<file path="src/rtl/fetch_pkg.sv">
// Shared types for the instruction fetch stage: FSM state encoding, sentinel value
// and the FIFO entry layout (instruction word plus its byte address).
package fetch_pkg;

  localparam logic [31:0] END_INSTR_DEFAULT = 32'hFFFF_FFFF;

  typedef enum logic [2:0] {
    IDLE  = 3'd0,
    FETCH = 3'd1,
    DRAIN = 3'd2,
    FLUSH = 3'd3,
    DONE  = 3'd4
  } fetch_state_t;

  typedef struct packed {
    logic [31:0] word;
    logic [31:0] addr;
  } fetch_entry_t;

endpackage

</file>
<file path="src/rtl/fetch_fifo.sv">
// Show-ahead synchronous FIFO: the head entry is always visible on rdata.
// The writer is trusted never to push into a full FIFO or pop an empty one.
module fetch_fifo #(
  parameter int               DEPTH = 4,
  parameter int               WIDTH = 64,
  parameter logic [WIDTH-1:0] INIT  = '0,
  localparam int              AW    = $clog2(DEPTH),
  localparam int              CW    = $clog2(DEPTH + 1)
) (
  input  logic             clk,
  input  logic             reset,
  input  logic             push,
  input  logic [WIDTH-1:0] wdata,
  input  logic             pop,
  output logic [WIDTH-1:0] rdata,
  output logic [CW-1:0]    count,
  output logic             empty
);

  logic [WIDTH-1:0] r_mem [DEPTH];
  logic [AW-1:0]    r_wr_ptr;
  logic [AW-1:0]    r_rd_ptr;
  logic [CW-1:0]    r_count;

  // Storage is cleared on reset so the head reads a known value while empty.
  always_ff @(posedge clk or posedge reset) begin
    if (reset) begin
      for (int i = 0; i < DEPTH; i++) begin
        r_mem[i] <= INIT;
      end
    end else if (push) begin
      r_mem[r_wr_ptr] <= wdata;
    end
  end

  always_ff @(posedge clk or posedge reset) begin
    if (reset) begin
      r_wr_ptr <= '0;
      r_rd_ptr <= '0;
      r_count  <= '0;
    end else begin
      if (push) r_wr_ptr <= r_wr_ptr + 1'b1;
      if (pop)  r_rd_ptr <= r_rd_ptr + 1'b1;
      case ({push, pop})
        2'b10:   r_count <= r_count + 1'b1;
        2'b01:   r_count <= r_count - 1'b1;
        default: r_count <= r_count;
      endcase
    end
  end

  assign rdata = r_mem[r_rd_ptr];
  assign count = r_count;
  assign empty = (r_count == '0);

endmodule

</file>
<file path="src/rtl/instr_fetch_buffer.sv">
// Sequential instruction fetcher feeding the CPU through a small FIFO; stops on the
// sentinel word, drains, flushes and raises done. FETCH_STATS_EN adds pop/stall counters.
module instr_fetch_buffer
  import fetch_pkg::*;
#(
  parameter int          DEPTH        = 4,
  parameter int          FLUSH_CYCLES = 5,
  parameter logic [31:0] RESET_PC     = 32'h0,
  parameter logic [31:0] END_INSTR    = END_INSTR_DEFAULT
) (
  input  logic        clk,
  input  logic        reset,
  input  logic        start,
  output logic        mem_req,
  output logic [31:0] mem_addr,
  input  logic        mem_valid,
  input  logic [31:0] mem_rdata,
  output logic [31:0] inst,
  output logic        inst_valid,
  input  logic        inst_ready,
  output logic [31:0] pc,
  output logic        done
`ifdef FETCH_STATS_EN
  ,
  output logic [31:0] instr_count,
  output logic [31:0] stall_count
`endif
);

  localparam int          CW         = $clog2(DEPTH + 1);
  localparam int          FW         = (FLUSH_CYCLES > 1) ? $clog2(FLUSH_CYCLES) : 1;
  localparam logic [FW-1:0] FLUSH_LAST = FW'((FLUSH_CYCLES == 0) ? 0 : FLUSH_CYCLES - 1);

  fetch_state_t  r_state;
  fetch_state_t  w_state_next;
  logic          r_req;
  logic          r_outstanding;
  logic [31:0]   r_fa;
  logic [FW-1:0] r_flush_cnt;
  logic          r_done;

  logic          w_resp;
  logic          w_sentinel;
  logic          w_push;
  logic          w_pop;
  logic          w_empty;
  logic          w_busy;
  logic          w_issue;
  logic [CW-1:0] w_count;
  logic [CW-1:0] w_count_after;
  fetch_entry_t  w_wr_entry;
  fetch_entry_t  w_head;

  // Responses only count while a request is in flight; stale ones after reset fall through.
  assign w_resp     = mem_valid && r_outstanding;
  assign w_sentinel = w_resp && (mem_rdata == END_INSTR);
  assign w_push     = w_resp && !w_sentinel;
  assign w_pop      = !w_empty && inst_ready;
  assign w_wr_entry = '{word: mem_rdata, addr: r_fa};

  // Next request may go out as soon as the current one completes, provided the
  // occupancy after this edge leaves room for its response.
  assign w_busy        = r_req || (r_outstanding && !mem_valid);
  assign w_count_after = w_count + CW'(w_push) - CW'(w_pop);
  assign w_issue       = ((r_state == IDLE) && start) ||
                         ((r_state == FETCH) && !w_busy && !w_sentinel &&
                          (w_count_after < CW'(DEPTH)));

  fetch_fifo #(
    .DEPTH (DEPTH),
    .WIDTH ($bits(fetch_entry_t)),
    .INIT  ({32'h0, RESET_PC})
  ) u_fifo (
    .clk   (clk),
    .reset (reset),
    .push  (w_push),
    .wdata (w_wr_entry),
    .pop   (w_pop),
    .rdata (w_head),
    .count (w_count),
    .empty (w_empty)
  );

  always_comb begin
    w_state_next = r_state;
    case (r_state)
      IDLE:    if (start) w_state_next = FETCH;
      FETCH:   if (w_sentinel) w_state_next = DRAIN;
      DRAIN:   if (w_empty) w_state_next = FLUSH;
      FLUSH:   if (r_flush_cnt == FLUSH_LAST) w_state_next = DONE;
      DONE:    w_state_next = DONE;
      default: w_state_next = IDLE;
    endcase
  end

  always_ff @(posedge clk or posedge reset) begin
    if (reset) begin
      r_state       <= IDLE;
      r_req         <= 1'b0;
      r_outstanding <= 1'b0;
      r_fa          <= RESET_PC;
      r_flush_cnt   <= '0;
      r_done        <= 1'b0;
    end else begin
      r_state <= w_state_next;
      r_req   <= w_issue;
      if (r_req)       r_outstanding <= 1'b1;
      else if (w_resp) r_outstanding <= 1'b0;
      if (w_resp) r_fa <= r_fa + 32'd4;
      if ((r_state == FLUSH) && (w_state_next == FLUSH)) r_flush_cnt <= r_flush_cnt + 1'b1;
      else                                               r_flush_cnt <= '0;
      r_done <= (w_state_next == DONE);
    end
  end

  assign mem_req    = r_req;
  assign mem_addr   = r_fa;
  assign inst       = w_head.word;
  assign pc         = w_head.addr;
  assign inst_valid = !w_empty;
  assign done       = r_done;

`ifdef FETCH_STATS_EN
  logic [31:0] r_instr_count;
  logic [31:0] r_stall_count;

  always_ff @(posedge clk or posedge reset) begin
    if (reset) begin
      r_instr_count <= '0;
      r_stall_count <= '0;
    end else if (r_state != DONE) begin
      if (w_pop)                  r_instr_count <= r_instr_count + 32'd1;
      if (!w_empty && !inst_ready) r_stall_count <= r_stall_count + 32'd1;
    end
  end

  assign instr_count = r_instr_count;
  assign stall_count = r_stall_count;
`endif

endmodule

</file>
<file path="config.mk">
export PLATFORM = ihp-sg13g2
export DESIGN_NAME = instr_fetch_buffer
export DESIGN_NICKNAME = d
export VERILOG_FILES = /design/src/rtl/fetch_pkg.sv /design/src/rtl/fetch_fifo.sv /design/src/rtl/instr_fetch_buffer.sv
export SDC_FILE = /design/constraint.sdc
export NUM_CORES = 1
export LEC_CHECK = 0
export BUFFER_PORTS_ARGS = -buffer_cell sg13g2_buf_2
export CAP_MARGIN = 20
export CORE_ASPECT_RATIO = 2
export CORE_MARGIN = 25
export CORE_UTILIZATION = 45
export DETAILED_ROUTE_END_ITERATION = 10
export HOLD_SLACK_MARGIN = 0.03
export PLACE_DENSITY = 0.71
export SLEW_MARGIN = 20
export SYNTH_ARGS = -nofsm -noshare
export SYNTH_HDL_FRONTEND = slang
export SYNTH_SLANG_ARGS = --single-unit
</file>
<file path="constraint.sdc">
create_clock -name clk -period 6.8 [get_ports clk]
set_clock_uncertainty 0.1 [all_clocks]
set_input_delay 0.34 -clock clk [delete_from_list [all_inputs] [get_ports clk]]
set_output_delay 0.34 -clock clk [all_outputs]
set_load 0.02 [all_outputs]
</file>
==> results of run 1 <==
## metal layers
| layer | wire length [um] | share of wire | vias to the layer above |
|---|---|---|---|
| Metal5 | 0 | 0 | - |
| Metal4 | 247 | 0.0058 | 0 |
| Metal3 | 18500 | 0.43 | 60 |
| Metal2 | 23900 | 0.56 | 3675 |
| Metal1 | - | - | 3778 |
## worst max-delay path, cell delays in order, from the launching register on
cell and delay, ns:
dfrbpq_1 0.33, buf_1 0.39, buf_1 0.33, buf_1 0.34, buf_1 0.34, mux4_1 0.33, buf_2 0.12
## logic make-up (layout without fill, tap and decap cells)
group,count (synthesis),in the layout,synth area share
muxes,311,311,0.291
DFF,293,293,0.607
and+or+nand+nor,94,94,0.0374
buffers and inverters,87,301,0.0360
xor gates and xnor gates,36,36,0.0221
AOI/OAI and AO/OA,15,15,0.00644
other,1,4,0.000307
## registers in the layout, indices dropped and copies added, names as in the netlist
register         cells
u_fifo.r_mem       248
r_flush_cnt          3
r_outstanding        1
mem_req              1
u_fifo.r_rd_ptr      2
r_state              2
mem_addr            30
done                 1
u_fifo.r_wr_ptr      2
u_fifo.count         3
## cell usage after synthesis
library cell  count  area share
nor4_1            1     0.00046
inv_1             7      0.0016
nor3_1            6      0.0023
and4_1            3      0.0018
buf_4            11      0.0067
a21oi_1           4      0.0015
and2_1            5      0.0019
and3_1            1     0.00054
buf_16            2      0.0038
o21ai_1           6      0.0023
xor2_1            9      0.0055
or3_1             2      0.0011
or2_1             3      0.0012
nand4_1          16      0.0074
nor4_2            1     0.00092
a221oi_1          1     0.00061
nand2_1          18      0.0055
buf_1            41       0.013
xnor2_1          27       0.017
mux2_2            4      0.0034
nor2b_1           4      0.0015
nand3b_1          3      0.0016
dfrbpq_1        293        0.61
mux4_1           62        0.10
nand3_1          13      0.0050
tielo             1     0.00031
a21o_1            2      0.0011
nand2b_1          4      0.0015
buf_8             2      0.0020
a22oi_1           2     0.00092
buf_2            24      0.0092
mux2_1          245        0.19
nor3_2            1     0.00069
nor2_1           13      0.0040
## worst max-delay path by stage
stage,cells after the start,end,start,slack [ns]
CTS,6,pc[28],u_fifo.r_rd_ptr[1],3.83
global route,12,u_fifo.r_mem[42],mem_rdata[12],3.67
global placement,10,u_fifo.r_mem[163],mem_rdata[12],3.64
finish,6,pc[29],u_fifo.r_rd_ptr[1],3.91
floorplan,1,done,reset,1.21
detailed placement,12,u_fifo.r_mem[43],mem_rdata[30],3.59
## cell usage in the layout (no fill, tap or decap), drive strengths merged
master / count
nor2b: 4
dfrbpq: 293
a21o: 2
nand4: 16
nand3b: 3
a22oi: 2
nand3: 13
o21ai: 6
and2: 5
mux2: 249
a21oi: 4
or2: 3
xnor2: 27
nor3: 7
and4: 3
and3: 1
mux4: 62
nand2b: 4
xor2: 9
nand2: 18
buf: 294
nor4: 2
inv: 7
tielo: 4
or3: 2
nor2: 13
a221oi: 1
## through the flow
stage                     setup WS, ns  utilization  instances
final                             3.91        0.523       1054
after global routing              3.67        0.523       1054
after CTS                         3.83        0.523       1054
after detailed placement          3.59        0.480       1004
after global placement            3.64        0.480       1004
after floorplan                   1.21            -        840
## final cells by class
cell class | instances | area share
clock buffers | 50 | 0.0828
inverters | 7 | 0.00140
multi-input cells | 456 | 0.311
flip-flops and latches | 293 | 0.529
tie cells | 4 | 0.00107
repair buffers | 244 | 0.0741
## power by group through the flow
stage	sequential [W]	clock (W)	combinational (W)
2_1_floorplan	0.00317	0	0.00122
3_3_place_gp	0.00320	0	0.00157
3_5_place_dp	0.00321	0	0.00158
4_1_cts	0.00319	0.00158	0.00159
5_1_grt	0.00323	0.00164	0.00167
6_report	0.00319	0.00157	0.00156
==> summary.md, run 1 <==
| Metric | Value |
|---|---|
| Synth warn | `1` |
| Synth cell types | `34` |
| Max-fanout violation count | `0` |
| Register area | `0.0144 mm2` |
| Setup_tns | `0 ns` |
| Sw Share | `0.213` |
| Slew @ Worst Pin | `0.444 ns` |
| Number of port buffers | `131` |
| CTS Hold Buffers Added | `0` |
| Max cap viols | `0` |
| GR Metal3 Demand/Resource | `0.110` |
| Required time worst endpoint | `6.36 ns` |
| Hold Path Class | `primary input to register` |
| Combinational Power Share | `0.247` |
| Tot Pwr | `0.00632 W` |
| Power per cell area | `233 mW/mm2` |
| Max IR drop VDD | `1.60 mV` |
| RePlAce Congestion | `0.533` |
| Max Slew Vio Count | `0` |
| Starting Density | `0.457` |
| Chip height | `374 um` |
| Clock share of power | `0.248` |
| Status | `completed` |
| Diodes inserted | `0` |
| H-tree depth reported by CTS | `3` |
| WL per Instance | `40.5 um` |
| Routed vias/inst | `7.13` |
| CTS Buffer Depth | `3` |
| First-pass GRT wire length | `64,800 um` |
| Sequential area share after synthesis | `0.607` |
| CTS root buffer | `buf_16` |
| Net switching power | `0.00134 W` |
| Crit Reg-Reg Startpoint | `r_outstanding` |
| Post-cts resize count | `0` |
| Sink Count | `293` |
| Area of the multi-input gates | `0.00845 mm2` |
| Register share of total power | `0.505` |
| Routed WL | `42,700 um` |
| Antenna violations before repair | `0` |
| Max_slew headroom | `0.823` |
| Maximum fanout along the worst path | `8` |
| Ports | `136` |
| DRC viols | `0` |
| Row count | `85` |
| Full die area | `0.0794 mm2` |
| Yosys reg bits | `293` |
| Pin count of the biggest net entering global routing | `9` |
| DP Wirelength | `32,100 um` |
| Final Hold Fails | `0` |
| Number of CTS-inserted buffers | `46` |
| Worst Hold Launch | `inst_ready` |
| DRT Pass-1 Iters | `4` |
| Reg-to-reg endpoint | `u_fifo.r_mem[43]` |
| Clock Latency Late Sink | `0.27 ns` |
| Part of the cycle the worst path needs | `0.425` |
| Setup CP Type | `register to output pin` |
| Fmax | `0.346 GHz` |
| Worst setup SP type | `register` |
| Total GRT Usage | `0.0721` |
| Min Hold Slack | `0.184 ns` |
| Final Cell Area | `0.0271 mm2` |
| Final min period | `2.89 ns` |
| Placed Area | `0.0249 mm2` |
| Antenna-violating nets left | `0` |
| Vias | `7,513` |
| Final setup vio count | `0` |
| RSZ-0062 raised after global routing | `false` |
| Nets | `1,089` |
| Fraction of layout cells with a size suffix above 1 | `0.177` |
| Die X | `212 um` |
| Cell Int Power | `0.00497 W` |
| Post-Synthesis Cells | `837` |
| R2R cell count | `10` |
| 1st-iter DRT viols | `382` |
| Leakage power | `1760 nW` |
| Hold EP | `u_fifo.r_rd_ptr[1]` |
| CP arrival | `2.45 ns` |
| Metal4 Resource Use GR | `0` |
| CTS clk-pin slew, worst paths | `0.02 ns` |
| R2R setup slack | `4.38 ns` |
| Tapcell Cnt | `0` |
| Hold depth | `3` |
| Critical Path Sink Type | `output pin` |
| Syn Area/Cell | `28.3 um2` |
| Grt ovf | `0` |
| Post-CTS setup buffer count | `0` |
| Metal2 Usage GRT | `0.187` |
| Core area | `0.0518 mm2` |
| Area Overhead vs Synth | `14.6%` |
| Vias in the first global route | `8,376` |
| GRT busiest layer | `Metal2` |
| Post-Syn Area | `0.0237 mm2` |
| CTS tree | `done` |
| Fill cell count | `2,612` |
No activity file was read; power rests on OpenSTA's default activity.
==> run 2, diff against run 1 <==
- clock period: 6.8 -> 2.9 ns (I/O delays scaled with it)
==> run 2 against run 1 <==
  * Power rose by 140%
  * Utilization up 1.4 points
  * Sequential power grew 130%
  * Combinational power up 140%
  * Final cell count up 4.6%
  * Flip-flop and latch count stayed put
  * Clock power is 140% higher
  * Setup slack worse by 3.3 ns
  * Design area is 2.7% higher
  * Largest cell class unchanged
==> summary.md, run 2 (synthesized netlist as in run 1, its figures left out) <==
| Metric | Value |
|---|---|
| Diodes inserted | `0` |
| Core area | `0.0518 mm2` |
| Max Slew Vio Count | `0` |
| Critical Path Sink Type | `register` |
| Nets | `1,138` |
| Fill cell count | `2,569` |
| Number of port buffers | `131` |
| WL per Instance | `40.1 um` |
| Grt ovf | `0` |
| First-pass GRT wire length | `66,600 um` |
| Crit Reg-Reg Startpoint | `mem_addr[3]` |
| Vias in the first global route | `8,568` |
| Antenna-violating nets left | `0` |
| CTS root buffer | `buf_16` |
| Clock Latency Late Sink | `0.27 ns` |
| Max cap viols | `0` |
| Max stage delay on crit path | `0.35 ns` |
| RePlAce Congestion | `0.518` |
| Setup CP Type | `primary input to register` |
| CP arrival | `2.38 ns` |
| Clock share of power | `0.248` |
| Tapcell Cnt | `0` |
| Max reg flops | `248` |
| Final setup vio count | `0` |
| Total GRT Usage | `0.0744` |
| CP max stage cell | `dlygate4sd3_1` |
| Max-fanout violation count | `0` |
| CTS Buffer Depth | `3` |
| Leakage power | `1740 nW` |
| Combinational Power Share | `0.249` |
| Full die area | `0.0794 mm2` |
| Setup_tns | `0 ns` |
| Antenna violations before repair | `0` |
| Vias | `7,664` |
| Sink Count | `293` |
| Register share of total power | `0.503` |
| Register area | `0.0144 mm2` |
| Most frequent cells in the layout | `dfrbpq_1, mux2_1, buf_2` |
| Final min period | `2.33 ns` |
| R2R cell count | `6` |
| Routed WL | `44,200 um` |
| RSZ-0062 raised after global routing | `false` |
| CTS tree | `done` |
| Worst Hold Launch | `mem_req` |
| Sw Share | `0.212` |
| Area of the multi-input gates | `0.00845 mm2` |
| Cell Int Power | `0.0117 W` |
| Biggest register | `u_fifo.r_mem` |
| Pin count of the biggest net entering global routing | `9` |
| Number of CTS-inserted buffers | `46` |
| Max IR drop VDD | `6.08 mV` |
| Maximum fanout along the worst path | `8` |
| Crit path cell chain | `dlygate4sd3_1, buf_2, nand4_1, nor4_1, nand4_1, nand3_1, or2_1, buf_4, buf_1, mux2_1` |
| Most common cell after layout, fill and taps aside | `dfrbpq_1` |
| DP Wirelength | `33,400 um` |
| Slew @ Worst Pin | `0.439 ns` |
| CTS clk-pin slew, worst paths | `0.02 ns` |
| Power per cell area | `533 mW/mm2` |
| Part of the cycle the worst path needs | `0.802` |
| Hold depth | `1` |
| Routed vias/inst | `6.95` |
| Fmax | `0.430 GHz` |
| Required time worst endpoint | `2.95 ns` |
| Hold Path Class | `register to register` |
| DRC viols | `0` |
| Starting Density | `0.457` |
| Ports | `136` |
| Reg-to-reg endpoint | `mem_addr[31]` |
| Net switching power | `0.00315 W` |
| DRT Pass-1 Iters | `4` |
| Area Overhead vs Synth | `17.7%` |
| Row count | `85` |
| R2R setup slack | `0.79 ns` |
| Worst setup SP type | `primary input` |
| Final Hold Fails | `0` |
| Status | `completed` |
| Critical Path Most Common Cell | `nand4_1` |
| Hold EP | `r_outstanding` |
| Chip height | `374 um` |
| Final core utilization | `0.537` |
| Die X | `212 um` |
| Post-CTS setup buffer count | `0` |
| Max_slew headroom | `0.825` |
| H-tree depth reported by CTS | `3` |
| Fraction of layout cells with a size suffix above 1 | `0.185` |
| 1st-iter DRT viols | `283` |
[run 2: cell count changes in the layout (fill, tap and decap cells not counted)]
cell           delta
buf_1             -3
buf_2            +15
inv_4             +1
buf_4             +1
dlygate4sd3_1    +36
inv_1             -1
[run 2: power by group through the flow]
| stage | registers [W] | logic (W) | clock network, W |
|---|---|---|---|
| floorplan | 0.00736 | 0.00287 | 0 |
| global placement | 0.00749 | 0.00369 | 0 |
| detailed placement | 0.00753 | 0.00372 | 0 |
| CTS | 0.00749 | 0.00377 | 0.00372 |
| global route | 0.00756 | 0.00395 | 0.00386 |
| finish | 0.00747 | 0.00369 | 0.00369 |
[run 2: worst max-delay path by stage]
| stage | start | end |
|---|---|---|
| global placement | mem_rdata[11] | u_fifo.r_mem[164] |
| CTS | mem_rdata[10] | u_fifo.r_mem[157] |
| global route | mem_rdata[10] | u_fifo.r_mem[225] |
| finish | mem_rdata[10] | u_fifo.r_mem[162] |
| floorplan | reset | done |
| detailed placement | mem_rdata[10] | u_fifo.r_mem[162] |
[run 2: what timing repair did]
action / CTS / global route
resized for setup: 0 / 0
endpoints found under the hold margin: 136 / 0
hold buffers: 36 / 0
[run 2: layout make-up]
| type | instances | share of cell area |
|---|---|---|
| Sequential cell | 293 | 0.515 |
| Multi-Input combinational cell | 456 | 0.303 |
| Timing Repair Buffer | 293 | 0.0979 |
| Clock buffer | 50 | 0.0807 |
| Inverter | 7 | 0.00156 |
| Tie cell | 4 | 0.00104 |
[run 2: layer usage]
metal	routed length, um	up-vias	GRT usage
Metal1	-	3876	-
Metal5	0	-	0
Metal2	24400	3708	0.193
Metal4	711	0	0.000886
Metal3	19200	80	0.113
[run 2: worst max-delay path, delay by kind of cell]
family	cells	cell delay, ns
multiplexers	1	0.21
AND/OR/NAND/NOR	5	1.15
buffers and inverters	4	0.86
[run 2: stage by stage]
stage / instances / power, W / cell area, um2 / worst slack, ns / hold slack (ns)
2_1_floorplan: 840 / 0.0102 / 23700 / 1.17 / 0.163
3_3_place_gp: 1017 / 0.0112 / 25000 / 0.634 / 0.202
3_5_place_dp: 1017 / 0.0112 / 25000 / 0.599 / 0.209
4_1_cts: 1103 / 0.0150 / 27800 / 0.545 / 0.216
5_1_grt: 1103 / 0.0154 / 27800 / 0.340 / 0.219
6_report: 1103 / 0.0149 / 27800 / 0.574 / 0.212
==> run 3, diff against run 2 <==
- PLACE_DENSITY: 0.71 -> 0.73
- clock period: 2.9 -> 2.06 ns (I/O delays scaled with it)
==> run 3 against run 2 <==
  * Register-to-register slack lost 0.53 ns
  * First-iteration DRC count rose by 27%
  * Wire length grew 1.3%
  * Clock-buffer cell count unchanged
  * Combinational power rose by 50%
  * Critical path type unchanged
  * Setup slack worse by 0.49 ns
  * Critical path depth rose by 1
  * Critical endpoint is now u_fifo.r_mem[232]
  * Sequential share of layout area decreased by 1.5 points
==> summary.md, run 3 (synthesized netlist as in run 1, its figures left out) <==
| Metric | Value |
|---|---|
| CTS clk-pin slew, worst paths | `0.02 ns` |
| Hold Path Class | `primary input to async pin` |
| Area Overhead vs Synth | `21.3%` |
| Fmax | `0.505 GHz` |
| Sink Count | `293` |
| CP arrival | `2.02 ns` |
| Total GRT Usage | `0.0755` |
| Post-Layout Cell Count | `1,134` |
| Vias in the first global route | `8,551` |
| Most common cell after layout, fill and taps aside | `dfrbpq_1` |
| Diodes inserted | `0` |
| Max IR drop VDD | `8.32 mV` |
| Max cap viols | `0` |
| Clock Latency Late Sink | `0.27 ns` |
| Max stage delay on crit path | `0.36 ns` |
| Critical path's top delay family | `buffers and inverters` |
| CTS root buffer | `buf_16` |
| 1st-iter DRT viols | `360` |
| RePlAce Congestion | `0.525` |
| Antenna-violating nets left | `0` |
| Max Slew Vio Count | `0` |
| CTS tree | `done` |
| Crit Reg-Reg Startpoint | `mem_addr[3]` |
| Row count | `85` |
| Die X | `212 um` |
| Net switching power | `0.00451 W` |
| Final setup vio count | `0` |
| Starting Density | `0.457` |
| Max reg flops | `248` |
| DRC viols | `0` |
| DP Wirelength | `34,000 um` |
| Critical path startpoint | `mem_rdata[12]` |
| Ports | `136` |
| RSZ-0062 raised after global routing | `true` |
| Max-fanout violation count | `0` |
| Metal4 routed wirelength | `546 um` |
| Final min period | `1.98 ns` |
| Max_slew headroom | `0.866` |
| Biggest register | `u_fifo.r_mem` |
| Fraction of layout cells with a size suffix above 1 | `0.225` |
| Number of CTS-inserted buffers | `46` |
| Worst Path Buf+Inv | `5` |
| Core area | `0.0518 mm2` |
| Metal3 WL | `18,500 um` |
| Required time worst endpoint | `2.10 ns` |
| Setup CP Type | `primary input to register` |
| WL per Instance | `39.5 um` |
| Antenna violations before repair | `0` |
| Final core utilization | `0.554` |
| Part of the cycle the worst path needs | `0.961` |
| Sw Share | `0.212` |
| Routed WL | `44,800 um` |
| Tot Pwr | `0.0213 W` |
| Wl on Metal2 | `25,800 um` |
| H-tree depth reported by CTS | `3` |
| Placed Cells | `1,045` |
| Full die area | `0.0794 mm2` |
| Worst setup SP type | `primary input` |
| Maximum fanout along the worst path | `8` |
| Critical Path Sink Type | `register` |
| Nets | `1,169` |
| Register share of total power | `0.495` |
| Fill cell count | `2,475` |
| Number of port buffers | `131` |
| CP max stage cell | `dlygate4sd3_1` |
| Leakage power | `1710 nW` |
| DRT Pass-1 Iters | `4` |
| Chip height | `374 um` |
| Power per cell area | `741 mW/mm2` |
| Status | `completed` |
| First-pass GRT wire length | `67,400 um` |
| Tapcell Cnt | `0` |
| Crit path cell chain | `dlygate4sd3_1, buf_2, nand4_1, nor4_2, buf_1, nand4_1, nand2_1, or3_1, buf_4, buf_1, mux2_1` |
| Clock share of power | `0.243` |
| Vias | `7,681` |
| Combinational Power Share | `0.261` |
| Cell Int Power | `0.0167 W` |
| Routed vias/inst | `6.77` |
| Most frequent cells in the layout | `dfrbpq_1, mux2_1, buf_2` |
| Final Cell Area | `0.0287 mm2` |
| Placed Area | `0.0258 mm2` |
| Final Hold Fails | `0` |
| CTS Buffer Depth | `3` |
| Min Hold Slack | `0.182 ns` |
| Pin count of the biggest net entering global routing | `9` |
| Slew @ Worst Pin | `0.337 ns` |
| Grt ovf | `0` |
## run 3: changes by cell type in the layout (fill, tap and decap cells not counted), sizes merged
cell         delta
dlygate4sd3     -1
buf            +32
## run 3: power by group through the flow
stage	logic, W	registers (W)	clock network (W)
final	0.00555	0.0105	0.00518
after global routing	0.00592	0.0107	0.00542
after CTS	0.00565	0.0106	0.00522
after detailed placement	0.00559	0.0106	0
after global placement	0.00554	0.0106	0
after floorplan	0.00404	0.0104	0
## run 3: path summary, 6_finish.rpt
| check | to | slack (ns) | cells past startpoint |
|---|---|---|---|
| setup / recovery | u_fifo.r_mem[232] | 0.08 | 11 |
| setup reg to reg | mem_addr[31] | 0.26 | 8 |
| hold / removal | u_fifo.r_mem[91] | 0.18 | 3 |
| min in group clk | r_outstanding | 0.21 | 1 |
| hold reg to reg | r_outstanding | 0.21 | 1 |
| max in group asynchronous | u_fifo.r_mem[207] | 1.18 | 5 |
## run 3: repair_timing
| item | 4_1_cts | 5_1_grt |
|---|---|---|
| pin swaps | 1 | 2 |
| setup buffers | 0 | 4 |
| resized for setup | 0 | 3 |
| hold buffers | 35 | 0 |
| hold endpoints to repair | 134 | 0 |
| endpoints found under the setup margin | 1 | 147 |
## run 3: layer usage
layer / vias up / GRT usage / part of all wire
Metal1: 3950 / - / -
Metal2: 3667 / 0.204 / 0.58
Metal3: 64 / 0.108 / 0.41
Metal4: 0 / 0.000997 / 0.012
Metal5: - / 0 / 0
## run 3: tightest hold or removal path, stage by stage
cell and delay (ns):
buf_2 0.07, inv_4 0.07, buf_1 0.17
## run 3: final cells by class
class | count | area [um2] | area share
flip-flops and latches | 293 | 14400 | 0.500
inverters | 7 | 43.5 | 0.00152
repair buffers | 324 | 3570 | 0.124
multi-input cells | 456 | 8460 | 0.295
clock buffers | 50 | 2250 | 0.0783
tie cells | 4 | 29.0 | 0.00101
## run 3: per-stage QoR
| step | setup slack [ns] | TNS, ns |
|---|---|---|
| 6_report | 0.0802 | 0 |
| 5_1_grt | -0.0115 | -0.0429 |
| 4_1_cts | 0.0177 | 0 |
| 3_5_place_dp | 0.00131 | 0 |
| 3_3_place_gp | 0.0230 | 0 |
| 2_1_floorplan | 0.370 | 0 |
